[config.mk]
export PLATFORM = ihp-sg13g2
export DESIGN_NAME = core_run_sequencer
export DESIGN_NICKNAME = d
export VERILOG_FILES = /design/src/rtl/core_run_sequencer.sv
export SDC_FILE = /design/constraint.sdc
export NUM_CORES = 1
export LEC_CHECK = 0
export ABC_AREA = 1
export ABC_CLOCK_PERIOD_IN_PS = 2780
export CAP_MARGIN = 20
export CORE_MARGIN = 17
export CORE_UTILIZATION = 65
export CTS_BUF_LIST = sg13g2_buf_4 sg13g2_buf_8
export CTS_CLUSTER_DIAMETER = 100
export DETAILED_ROUTE_END_ITERATION = 7
export DONT_BUFFER_PORTS = 1
export GPL_TIMING_DRIVEN = 0
export HOLD_SLACK_MARGIN = 0.05
export PLACE_DENSITY_LB_ADDON = 0.12
export SLEW_MARGIN = 10
export SYNTH_ARGS = -nofsm -noshare
export SYNTH_HDL_FRONTEND = slang
export SYNTH_SLANG_ARGS = --single-unit
[constraint.sdc]
create_clock -name clk -period 2.78 [get_ports clk]
set_input_delay 0.556 -clock clk [delete_from_list [all_inputs] [get_ports clk]]
set_output_delay 0.556 -clock clk [all_outputs]
set_load 0.01 [all_outputs]
[src/rtl/core_run_sequencer.sv]
// Run controller for the pipelined core: drives the core reset for NUM_RUNS runs,
// times each run, ends it on halt or on the cycle limit, and keeps per-sequence statistics.
module core_run_sequencer #(
   parameter int RST_CYCLES = 2,
   parameter int RUN_CYCLES = 50,
   parameter int NUM_RUNS   = 2,
   parameter int CNT_W      = 16,
   localparam int RUN_W     = (NUM_RUNS > 1) ? $clog2(NUM_RUNS) : 1
) (
   input  logic             clk,
   input  logic             rst,
   input  logic             start,
   input  logic             halt_i,
   output logic             core_rst_o,
   output logic             running_o,
   output logic [RUN_W-1:0] run_idx_o,
   output logic [CNT_W-1:0] cycle_cnt_o,
   output logic [CNT_W-1:0] last_cycles_o,
   output logic [RUN_W:0]   halt_cnt_o,
   output logic [RUN_W:0]   timeout_cnt_o,
   output logic             done_o
);

   localparam int RST_W = (RST_CYCLES > 1) ? $clog2(RST_CYCLES) : 1;

   typedef enum logic [1:0] {
      ST_IDLE  = 2'd0,
      ST_RESET = 2'd1,
      ST_RUN   = 2'd2,
      ST_DONE  = 2'd3
   } state_t;

   state_t           state_q, state_d;
   logic [RST_W-1:0] rst_cnt_q, rst_cnt_d;
   logic             core_rst_q, core_rst_d;
   logic             running_q, running_d;
   logic [RUN_W-1:0] run_idx_q, run_idx_d;
   logic [CNT_W-1:0] cycle_cnt_q, cycle_cnt_d;
   logic [CNT_W-1:0] last_cycles_q, last_cycles_d;
   logic [RUN_W:0]   halt_cnt_q, halt_cnt_d;
   logic [RUN_W:0]   timeout_cnt_q, timeout_cnt_d;
   logic             done_q, done_d;

   logic             run_end_s;
   logic             last_run_s;

   // A halt in the same cycle as the limit wins, so the limit only matters without halt_i.
   assign run_end_s  = halt_i || (cycle_cnt_q == CNT_W'(RUN_CYCLES - 1));
   assign last_run_s = (run_idx_q == RUN_W'(NUM_RUNS - 1));

   // State and statistics register; reset holds the core in reset and clears everything else.
   always_ff @(posedge clk or posedge rst) begin
      if (rst) begin
         state_q       <= ST_IDLE;
         rst_cnt_q     <= '0;
         core_rst_q    <= 1'b1;
         running_q     <= 1'b0;
         run_idx_q     <= '0;
         cycle_cnt_q   <= '0;
         last_cycles_q <= '0;
         halt_cnt_q    <= '0;
         timeout_cnt_q <= '0;
         done_q        <= 1'b0;
      end else begin
         state_q       <= state_d;
         rst_cnt_q     <= rst_cnt_d;
         core_rst_q    <= core_rst_d;
         running_q     <= running_d;
         run_idx_q     <= run_idx_d;
         cycle_cnt_q   <= cycle_cnt_d;
         last_cycles_q <= last_cycles_d;
         halt_cnt_q    <= halt_cnt_d;
         timeout_cnt_q <= timeout_cnt_d;
         done_q        <= done_d;
      end
   end

   // Next-state and next-output logic.
   always_comb begin
      state_d       = state_q;
      rst_cnt_d     = rst_cnt_q;
      core_rst_d    = core_rst_q;
      running_d     = running_q;
      run_idx_d     = run_idx_q;
      cycle_cnt_d   = cycle_cnt_q;
      last_cycles_d = last_cycles_q;
      halt_cnt_d    = halt_cnt_q;
      timeout_cnt_d = timeout_cnt_q;
      done_d        = done_q;

      case (state_q)
         ST_IDLE, ST_DONE: begin
            if (start) begin
               state_d       = ST_RESET;
               rst_cnt_d     = '0;
               core_rst_d    = 1'b1;
               running_d     = 1'b0;
               run_idx_d     = '0;
               cycle_cnt_d   = '0;
               last_cycles_d = '0;
               halt_cnt_d    = '0;
               timeout_cnt_d = '0;
               done_d        = 1'b0;
            end else begin
               state_d = state_q;
            end
         end

         ST_RESET: begin
            if (rst_cnt_q == RST_W'(RST_CYCLES - 1)) begin
               state_d     = ST_RUN;
               cycle_cnt_d = '0;
               core_rst_d  = 1'b0;
               running_d   = 1'b1;
            end else begin
               rst_cnt_d = rst_cnt_q + RST_W'(1);
            end
         end

         ST_RUN: begin
            if (run_end_s) begin
               last_cycles_d = cycle_cnt_q + CNT_W'(1);
               if (halt_i) begin
                  halt_cnt_d = halt_cnt_q + (RUN_W+1)'(1);
               end else begin
                  timeout_cnt_d = timeout_cnt_q + (RUN_W+1)'(1);
               end
               core_rst_d = 1'b1;
               running_d  = 1'b0;
               if (last_run_s) begin
                  state_d = ST_DONE;
                  done_d  = 1'b1;
               end else begin
                  state_d   = ST_RESET;
                  rst_cnt_d = '0;
                  run_idx_d = run_idx_q + RUN_W'(1);
               end
            end else begin
               cycle_cnt_d = cycle_cnt_q + CNT_W'(1);
            end
         end

         default: begin
            state_d    = ST_IDLE;
            core_rst_d = 1'b1;
            running_d  = 1'b0;
            done_d     = 1'b0;
         end
      endcase
   end

   assign core_rst_o    = core_rst_q;
   assign running_o     = running_q;
   assign run_idx_o     = run_idx_q;
   assign cycle_cnt_o   = cycle_cnt_q;
   assign last_cycles_o = last_cycles_q;
   assign halt_cnt_o    = halt_cnt_q;
   assign timeout_cnt_o = timeout_cnt_q;
   assign done_o        = done_q;

endmodule

; Word level (Yosys, flattened, before mapping)
; Index checks and enable logic that the tools add are counted.
[word_totals]
regBits = 43
input_bits = 4
wordCells = 74
[op_classes]
add_sub_neg = 5
n_eq_ne = 12
muxes = 36
reduce_logical = 11
[op_table]
columns = cell, count
row1 = $mux 16, 4
row2 = $pmux 16 s3, 1
row3 = $pmux 16 s2, 1
row4 = $mux 2, 9
row5 = $add 16x1->16 const B, 1
row6 = $eq 16x6->1 const B, 1
row7 = $ne 2x2->1 const B, 8
row8 = $mux 1, 13
row9 = $reduce_and 3->1, 4
row10 = $reduce_and 4->1, 3
row11 = $pmux 1 s3, 3
row12 = $pmux 2 s2, 2
row13 = $pmux 2 s3, 1
row14 = $add 2x1->2 const B, 2
row15 = $eq 2x2->1 const B, 2
row16 = $pmux 1 s2, 2
row17 = $add 1x1->1 const B, 2
row18 = $eq 2x1->1 const B, 1
row19 = $logic_not 2->1, 1
row20 = $reduce_bool 2->1, 1
row21 = $reduce_or 2->1, 1
row22 = $logic_or 1x1->1, 1

; Logic depth before layout (Yosys ltp)
; Gate-level depths: netlist of run 1.
[logic_depth]
word_depth = 4
depth_mapped = 12
mapped_depth_nobuf = 11

; Worst setup path before layout of run 1
; OpenSTA, ideal clock, no wires.
[synth_path]
kind = reg-to-reg
startpoint = register cycle_cnt_q[1], in the netlist cycle_cnt_o[1]
endpoint = register last_cycles_q[14], in the netlist last_cycles_o[14]
setup_ns = 0.124
arrival_ns = 1.265
required_ns = 2.656
path_slack_ns = 1.391
path_stages_with_launch = 11
path_buffers = 0
synth_period_minus_slack_ns = 1.389
path_cell_list = dfrbpq_1 -> nand2_2 -> nor3_2 -> nand4_1 -> nor3_2 -> nand3_1 -> nor3_2 -> inv_1 -> nand2b_2 -> nand3_1 -> a21oi_1
[synth_between]
elab_chain_cells = 4
[synth_lines]
columns = element, line
row1 = "start, declared", 38  ; logic [CNT_W-1:0] cycle_cnt_q, cycle_cnt_d;
row2 = "start signal, assigned", 70  ; cycle_cnt_q <= cycle_cnt_d;
row3 = "parallel branches: the longest is 4 deep, another holds $add 16x1->16", --
row4 = "end signal, assigned", 71  ; last_cycles_q <= last_cycles_d;
row5 = "end, declared", 39  ; logic [CNT_W-1:0] last_cycles_q, last_cycles_d;
; Several ways; the timed one is not identified. The select of a mux whose other input is x is not followed.
; A chain may end at the register's enable or synchronous reset.

; Worst setup path after layout of run 1
[layout_path]
startpoint = register cycle_cnt_q[4], in the netlist cycle_cnt_o[4]
endpoint = register timeout_cnt_q[1], in the netlist timeout_cnt_o[1]
[layout_between]
elab_chain_cells = 4
[layout_lines]
columns = element, line
row1 = $eq 16x6->1, 48  ; assign run_end_s = halt_i || (cycle_cnt_q == CNT_W'(RUN_CYCLES - 1));
row2 = $logic_or 1x1->1, 48
row3 = $ne 2x2->1 (no source line), --
row4 = $reduce_and 4->1 (no source line), --
row5 = "end signal, assigned", 73  ; timeout_cnt_q <= timeout_cnt_d;
row6 = "end, declared", 41  ; logic [RUN_W:0] timeout_cnt_q, timeout_cnt_d;
; No other way between the ends.

==> results of run 1 <==
[routing by layer]
layer   wire length (um)  vias to the layer above  share of wire (%)  GRT usage, %
Metal5                 7                        -               0.11             0
Metal4               163                        4                2.5             0
Metal3              2930                       38                 45          12.6
Metal2              3470                      744                 53          21.1
Metal1                 -                      828                  -             -
[worst paths after layout]
| check | end | slack [ps] | startpoint |
|---|---|---|---|
| worst max register to register | timeout_cnt_o[1] | 860 | cycle_cnt_o[4] |
| worst max-delay path | timeout_cnt_o[1] | 860 | cycle_cnt_o[4] |
| worst min register to register | rst_cnt_q | 320 | rst_cnt_q |
| max in group asynchronous | last_cycles_o[11] | 1790 | rst |
| min in group asynchronous | last_cycles_o[4] | 680 | rst |
| worst min-delay path | rst_cnt_q | 320 | rst_cnt_q |
[critical path, cell delays in order (launching register included)]
cell,delay [ps]
dfrbpq_1,250
nand2_1,130
nor3_1,110
nand4_1,180
a21o_1,160
nor2_1,90
buf_4,120
buf_1,220
inv_1,190
nor2_1,140
inv_1,50
o21ai_1,100
o21ai_1,60
[cells in the final DEF, fill, tap and decap left out, types with 2 or more instances in the layout]
cell type	n
nor3_1	8
nand2b_1	3
nor4_1	3
a21oi_1	23
nand3_1	10
o21ai_1	12
a22oi_1	2
buf_4	11
mux2_1	12
nand2_1	19
dfrbpq_1	43
a21o_1	2
nor2_1	37
nand4_1	2
nand2_2	2
nor3_2	3
inv_1	36
buf_1	19
[cells in the mapped netlist (2+ instances only)]
library cell  number
a21o_1             2
mux2_1            12
nand2b_1           3
buf_4              2
inv_1             31
nand3_1           10
nand2_2            2
nor3_1             8
a21oi_1           23
nor2_1            37
nand4_1            2
nand2_1           19
nor4_1             3
a22oi_1            2
dfrbpq_1          43
buf_1              4
o21ai_1           12
nor3_2             3
[through the flow]
step | instance area [um2] | setup WS (ps) | total power, mW | util, %
2_1_floorplan | 3700 | 1270 | 1.73 | -
3_3_place_gp | 3700 | 1040 | 1.86 | 68.8
3_5_place_dp | 3810 | 886 | 1.93 | 70.9
4_1_cts | 3970 | 880 | 2.19 | 73.8
5_1_grt | 3970 | 632 | 2.31 | 73.8
6_report | 3970 | 862 | 2.17 | 73.8
[layout make-up]
cell class                      count  share of cell area [%]
Buffer                              7                    1.69
Clock buffer                        9                    3.29
Clock inverter                      5                   0.686
Inverter                           32                    4.44
Multi-Input combinational cell    142                    34.1
Sequential cell                    43                    53.1
Timing Repair Buffer               15                    2.74
[logic make-up after synthesis]
| family | Yosys count | synth area share (%) |
|---|---|---|
| AOI/OAI and AO/OA | 39 | 9.85 |
| muxes | 12 | 5.88 |
| buffers and inverters | 39 | 6.57 |
| DFF | 43 | 56.9 |
| and+or+nand+nor | 91 | 20.8 |
[power by group through the flow]
stage	Clock [mW]	Sequential, mW	Combinational (mW)
final	0.264	1.30	0.611
after global routing	0.293	1.33	0.696
after CTS	0.268	1.31	0.613
after detailed placement	0	1.32	0.609
after global placement	0	1.31	0.549
after floorplan	0	1.27	0.458
[flip-flops by register name (all words and copies together) (netlist names)]
signal and cells:
core_rst_o 1, cycle_cnt_o 16, done_o 1, halt_cnt_o 2
last_cycles_o 16, rst_cnt_q 1, run_idx_o 1, running_o 1
state_q 2, timeout_cnt_o 2
==> results.json, run 1 <==
{
  "outcome": "completed",
  "routedWlPerCell_um": 26.0,
  "dp_cells": 239,
  "ys_seq_area_share_pct": 56.9,
  "netlist_top_cells_area": "dfrbpq_1 (57%), nor2_1 (7.3%), mux2_1 (5.9%)",
  "seqPwrFrac_pct": 59.7,
  "tritoncts": "done",
  "cp_max_fo": 8,
  "internal_power_mw": 1.52,
  "p_comb_share_pct": 28.1,
  "grt_max_degree": 9,
  "rows": 19,
  "critical_path_class": "reg2reg",
  "timing.hold.ws_ps": 315,
  "multi_input_area_um2": 1350,
  "slew_headroom_pct": 89.1,
  "drive_above_1_share_pct": 7.91,
  "ir_drop_mv": 5.80,
  "r2r_cells": 12,
  "synth_top_cell_by_area": "dfrbpq_1",
  "clock_path_buffers": 2,
  "cts.sinks": 43,
  "wirelength_mm": 6.57,
  "die_area_um2": 12000,
  "cts-buffers-inserted": 9,
  "grt_pass1_wl_mm": 10.8,
  "synth_top_cell_area_share_pct": 56.9,
  "grt_overflow": 0,
  "htree_levels": 3,
  "die_y_um": 109,
  "rsz0062_at_grt": "false",
  "synth_area_per_cell_um2": 16.5,
  "die_w_um": 109,
  "hold_path_depth": 2,
  "crit_arrival_ps": 2020,
  "synth_top_flop_cell": "dfrbpq_1",
  "clk_pin_slew_worst_paths_ps": 50,
  "syn_inst": 224,
  "leakagePower_nw": 108,
  "drv_slew": 0,
  "drc": 0,
  "hold_violations": 0,
  "viasPerCell": 6.38,
  "period_needed_ps": 1920,
  "drt_iter0_drc": 102,
  "taps": 0,
  "required_ps": 2880,
  "antennaDiodeCount": 0,
  "hold_buffers": 0,
  "fin_cells": 253,
  "num_vias": 1614,
  "start_kind": "flop",
  "p_sw_share_pct": 30.0,
  "clkLatencyLatePin_ps": 220,
  "regArea_um2": 2110,
  "power_per_cell_area_nw_per_um2": 548,
  "synth_seq_cells": 43,
  "io_buffers": 0,
  "hold_path.class": "reg2reg",
  "max_cap_violations": 0,
  "dpl.hpwl_mm": 5.13,
  "netlist_area_um2": 3700,
  "n_fill_cell": 240,
  "first_pass_iters": 4,
  "synth.net_count": 228,
  "setup_viol": 0,
  "gp_congestion": 0.491,
  "start_util_pct": 68.8,
  "max_freq_mhz": 522,
  "core_area_um2": 5380,
  "ys_types": 24,
  "timing.final.crit_share_pct": 69.0,
  "setup_tns_ps": 0,
  "worst_slew_pin_slew_ps": 274,
  "root_buffer": "buf_4",
  "end_kind": "flop",
  "fin_nets": 254,
  "netSwitchingPower_uw": 652,
  "io_pins": 44,
  "antenna_found_initial": 0,
  "grtUsageTotal_pct": 8.15,
  "cts_resized": 0,
  "fin_skew_ps": 5.92,
  "power_frac_clock_pct": 12.2,
  "area_growth_pct": 7.21,
  "yosysWarnings": 1,
  "ant_nets": 0,
  "post_cts.repair.setup_buffers": 0,
  "grt_pass1_vias": 1653,
  "drv_fanout": 0
}
Note: power is estimated with default switching activity, not from simulation.
==> inputs of run 2 (changes only) <==
- ABC_AREA: 1 -> 0
- ABC_CLOCK_PERIOD_IN_PS: 2780 -> 1860
- CORE_UTILIZATION: 65 -> 64
- clock period: 2.78 -> 1.86 ns (I/O delays scaled with it)
==> run 2 against run 1 <==
Against the previous run:
- cell count is 22% higher
- critical path type unchanged
- sequential share of layout area fell by 9.3 points
- clock skew up 5.1 ps
==> results.json, run 2 <==
{
  "post_cts.repair.setup_buffers": 0,
  "wirelength_mm": 8.96,
  "root_buffer": "buf_4",
  "drive_above_1_share_pct": 12.6,
  "grtUsageTotal_pct": 9.37,
  "p_sw_share_pct": 30.2,
  "dp_cells": 295,
  "die_area_um2": 13700,
  "cts.sinks": 43,
  "netlist_top_cells_area": "dfrbpq_1 (48%), a21oi_1 (4.7%), xnor2_1 (3.9%)",
  "synth_common_cells": "dfrbpq_1 (43), inv_1 (24), a21oi_1 (23)",
  "critical_path_class": "reg2reg",
  "drv_fanout": 0,
  "cp_max_fo": 8,
  "seqPwrFrac_pct": 57.8,
  "ys_seq_area_share_pct": 47.6,
  "n_fill_cell": 292,
  "routedWlPerCell_um": 29.0,
  "end_kind": "flop",
  "clk_pin_slew_worst_paths_ps": 40,
  "max_stage_delay_ps": 220,
  "layout_setup_ws_ps": 140,
  "htree_levels": 3,
  "timing.hold.ws_ps": 260,
  "area_growth_pct": 8.60,
  "ant_nets": 0,
  "synth_top_cell_area_share_pct": 47.6,
  "rows": 21,
  "antenna_found_initial": 0,
  "path_cells": "buf_8 > buf_1 > nor4_2 > and3_2 > a21oi_2 > buf_4 > buf_1 > buf_2 > buf_2 > nand3b_1 > a21oi_1",
  "netlist_area_um2": 4430,
  "synth.net_count": 274,
  "leakagePower_nw": 134,
  "grt_pass1_vias": 2097,
  "setup_viol": 0,
  "hold_path.class": "in2reg",
  "internal_power_mw": 2.11,
  "yosysWarnings": 1,
  "grt_max_degree": 9,
  "crit_arrival_ps": 1820,
  "period_needed_ps": 1720,
  "multi_input_area_um2": 2000,
  "die_w_um": 117,
  "core_area_um2": 6550,
  "io_pins": 44,
  "power_per_cell_area_nw_per_um2": 628,
  "setup_tns_ps": 0,
  "antennaDiodeCount": 0,
  "netSwitchingPower_uw": 912,
  "die_y_um": 117,
  "fin_cells": 309,
  "hold_buffers": 0,
  "worst_slew_pin_slew_ps": 317,
  "timing.final.crit_share_pct": 92.5,
  "grt_pass1_wl_mm": 14.4,
  "crit_slowest_cell": "dfrbpq_1",
  "viasPerCell": 6.83,
  "dpl_worst_slack_ps": -48.7,
  "drt_iter0_drc": 109,
  "gp_congestion": 0.477,
  "clkLatencyLatePin_ps": 240,
  "most-common-layout-cells": "dfrbpq_1 (43), inv_1 (29), buf_1 (27)",
  "grt_overflow": 0,
  "ir_drop_mv": 3.91,
  "fin_skew_ps": 11.0,
  "route.metal3.wl_mm": 3.86,
  "dpl.hpwl_mm": 6.94,
  "start_kind": "flop",
  "path_buf_inv": 6,
  "drv_slew": 0,
  "regArea_um2": 2110,
  "max_freq_mhz": 581,
  "start_util_pct": 67.6,
  "max_cap_violations": 0,
  "drc": 0,
  "syn_inst": 270,
  "io_buffers": 0,
  "slew_headroom_pct": 87.4,
  "synth_top_flop_cell": "dfrbpq_1",
  "first_pass_iters": 4,
  "synth_area_per_cell_um2": 16.4,
  "crit_family": "buffers and inverters",
  "cts-buffers-inserted": 9,
  "synth.most_common_cell": "dfrbpq_1",
  "outcome": "completed",
  "p_comb_share_pct": 29.0,
  "power_frac_clock_pct": 13.3,
  "ys_types": 32,
  "clock_path_buffers": 2,
  "hold_violations": 0,
  "wl_metal2_mm": 4.58,
  "synth_top_cell_by_area": "dfrbpq_1",
  "fin_nets": 310,
  "final_util_pct": 73.4,
  "num_vias": 2110,
  "final_common_cell": "dfrbpq_1",
  "required_ps": 1960,
  "taps": 0,
  "tritoncts": "done",
  "metal4_length_um": 524,
  "power_mw": 3.02,
  "synth_seq_cells": 43,
  "design_area_um2": 4810,
  "place_area_um2": 4610
}
==> run 2: cell types whose count changed in the layout (fill, tap and decap cells not counted), sizes merged, moves of 6 or more <==
cell   before  now
buf        31   52
nor2       38   21
nor4        3   16
xnor2       0   12
a21o        2   13
a22oi       2   10
inv        37   29
o21ai      12   18
==> run 2: logic make-up (layout without fill, tap and decap cells) <==
group	Yosys count	count (layout)	synth area share, %
and+or+nand+nor	97	97	21.7
AOI/OAI and AO/OA	68	68	15.9
DFF	43	43	47.6
buffers and inverters	42	81	7.62
xor gates and xnor gates	12	12	3.93
muxes	8	8	3.28
==> run 2: worst reg2reg max path: stages (launching register included) <==
cell,delay [ps]
dfrbpq_1,220
buf_8,100
buf_1,160
nor4_2,160
and3_2,200
a21oi_2,80
buf_4,90
buf_1,140
buf_2,120
buf_2,130
nand3b_1,120
a21oi_1,100
==> run 2: repair_timing <==
| action | in CTS | in global routing |
|---|---|---|
| resized for setup | 1 | 8 |
| pin swaps | 0 | 0 |
| setup endpoints to repair | 8 | 21 |
==> run 2: power groups by stage <==
stage	Sequential [mW]	Combinational (mW)	Clock, mW
finish	1.74	0.874	0.401
detailed placement	1.77	0.837	0
floorplan	1.70	0.601	0
global route	1.77	0.968	0.446
CTS	1.75	0.843	0.404
global placement	1.76	0.742	0
==> run 2: per-layer routing <==
layer / global-route usage (%) / part of all wire (%) / up-vias
Metal1: - / - / 1057
Metal2: 23.8 / 51 / 980
Metal3: 13.7 / 43 / 73
Metal4: 1.52 / 5.8 / 0
Metal5: 0 / 0 / -
==> run 2: final timing paths <==
kind,start,endpoint,slack [ps],cells after the start
min in group asynchronous,rst,cycle_cnt_o[15],480,2
worst min-delay path,halt_i,halt_cnt_o[1],260,2
worst max register to register,cycle_cnt_o[8],done_o,140,11
worst max-delay path,cycle_cnt_o[8],done_o,140,11
worst min register to register,core_rst_o,core_rst_o,320,1
max in group asynchronous,rst,cycle_cnt_o[8],810,4
==> run 2: layout make-up <==
class	instances	share of cell area, %
clock inverters	5	0.566
inverters	24	2.72
flip-flops and latches	43	43.8
repair buffers	25	4.26
plain buffers	18	4.30
multi-input cells	185	41.6
clock buffers	9	2.72
==> inputs of run 3 (changes only) <==
- CORE_UTILIZATION: 64 -> 35
==> run 3 against run 2 <==
Against the previous run:
- clock power grew 2%
- via count down 2.9%
- critical path type unchanged
- critical endpoint is now last_cycles_o[10]
- routed wire length is 9.9% higher
- total power is 0.28% lower
- largest power group unchanged
==> results.json, run 3 (synthesis gave the netlist of run 2 again) <==
{
  "ant_nets": 0,
  "hold_violations": 0,
  "timing.critical_path.from": "cycle_cnt_o[1]",
  "top_layer": "Metal4",
  "fin_cells": 310,
  "taps": 0,
  "power_per_cell_area_nw_per_um2": 625,
  "timing.final.crit_share_pct": 91.9,
  "grt_overflow": 0,
  "max_cap_violations": 0,
  "design_area_um2": 4820,
  "hold_path.class": "in2reg",
  "dpl_worst_slack_ps": 68.9,
  "reg2reg_to": "last_cycles_o[10]",
  "cts_resized": 0,
  "outcome": "completed",
  "crit_family": "buffers and inverters",
  "critPathCapture": "last_cycles_o[10]",
  "io_pins": 44,
  "end_kind": "flop",
  "area_growth_pct": 8.73,
  "io_buffers": 0,
  "regArea_um2": 2110,
  "die_w_um": 146,
  "crit_arrival_ps": 1830,
  "viasPerCell": 6.61,
  "wirelength_mm": 9.85,
  "leakagePower_nw": 478,
  "grt_pass1_vias": 2154,
  "start_kind": "flop",
  "cp_max_fo": 8,
  "cts-buffers-inserted": 9,
  "n_fill_cell": 800,
  "max_freq_mhz": 585,
  "drv_fanout": 0,
  "worst_slew_pin_slew_ps": 354,
  "drv_slew": 0,
  "drc": 0,
  "fin_nets": 311,
  "hold_buffers": 0,
  "grtUsageTotal_pct": 6.51,
  "critical_path_class": "reg2reg",
  "cp.depth": 9,
  "antenna_found_initial": 0,
  "grt_max_degree": 9,
  "r2r_slack_ps": 150,
  "r2r-start": "cycle_cnt_o[1]",
  "drt_iter0_drc": 140,
  "place_area_um2": 4620,
  "post_cts.repair.setup_buffers": 0,
  "core_area_um2": 12300,
  "route.metal3.wl_mm": 4.43,
  "period_needed_ps": 1710,
  "wl_metal2_mm": 5.10,
  "die_y_um": 146,
  "crit_slowest_cell": "dfrbpq_1",
  "clock_path_buffers": 2,
  "path_buf_inv": 4,
  "die_area_um2": 21500,
  "setup_viol": 0,
  "start_util_pct": 36.1,
  "final_util_pct": 39.3,
  "slew_headroom_pct": 85.9,
  "clkLatencyLatePin_ps": 240,
  "most-common-layout-cells": "dfrbpq_1 (43), inv_1 (29), buf_1 (27)",
  "drive_above_1_share_pct": 13.2,
  "final_common_cell": "dfrbpq_1",
  "rows": 29,
  "routedWlPerCell_um": 31.8,
  "dpl.hpwl_mm": 7.54,
  "max_stage_delay_ps": 220,
  "ir_drop_mv": 15.0,
  "fin_skew_ps": 5.16,
  "root_buffer": "buf_4",
  "grt_pass1_wl_mm": 15.2,
  "r2r_cells": 9,
  "tritoncts": "done",
  "antennaDiodeCount": 0,
  "required_ps": 1980,
  "gp_congestion": 0.471,
  "clk_pin_slew_worst_paths_ps": 50,
  "first_pass_iters": 4,
  "multi_input_area_um2": 2010,
  "htree_levels": 3,
  "dp_cells": 296,
  "path_cells": "buf_4 > buf_1 > nand4_1 > buf_4 > buf_1 > nor4_2 > xnor2_1 > nor4_1 > a21o_1",
  "layout_setup_ws_ps": 150,
  "cts.sinks": 43,
  "metal4_length_um": 315,
  "num_vias": 2048
}
-- run 3: layout make-up --
type / count / share of cell area (%)
Multi-Input combinational cell: 185 / 41.8
Buffer: 18 / 4.30
Clock buffer: 9 / 2.71
Clock inverter: 5 / 0.565
Sequential cell: 43 / 43.7
Timing Repair Buffer: 26 / 4.14
Inverter: 24 / 2.71
-- run 3: through the flow --
step | power [mW] | setup TNS (ps) | hold WS, ps
6_report | 3.01 | 0 | 250
5_1_grt | 3.20 | -1.10 | 229
4_1_cts | 3.04 | 0 | 240
3_5_place_dp | 2.62 | 0 | 302
3_3_place_gp | 2.55 | 0 | 299
2_1_floorplan | 2.30 | 0 | 291
-- run 3: how the worst min path moves through the flow --
stage                               end  cells past startpoint        from  slack [ps]
after floorplan                  done_o                      2      done_o         290
after global placement       core_rst_o                      1  core_rst_o         300
after detailed placement     core_rst_o                      1  core_rst_o         300
after CTS                 halt_cnt_o[1]                      2      halt_i         240
after global routing      halt_cnt_o[1]                      2      halt_i         230
final                     halt_cnt_o[1]                      2      halt_i         250
-- run 3: per-layer routing --
metal   track usage (%)  up-vias
Metal1                -     1058
Metal2             15.8      948
Metal3             10.8       42
Metal4                0        0
Metal5                0        -
-- run 3: power breakdown --
part	internal [mW]	switching [mW]
sequential	1.54	0.203
clock	0.186	0.224
combinational	0.364	0.493
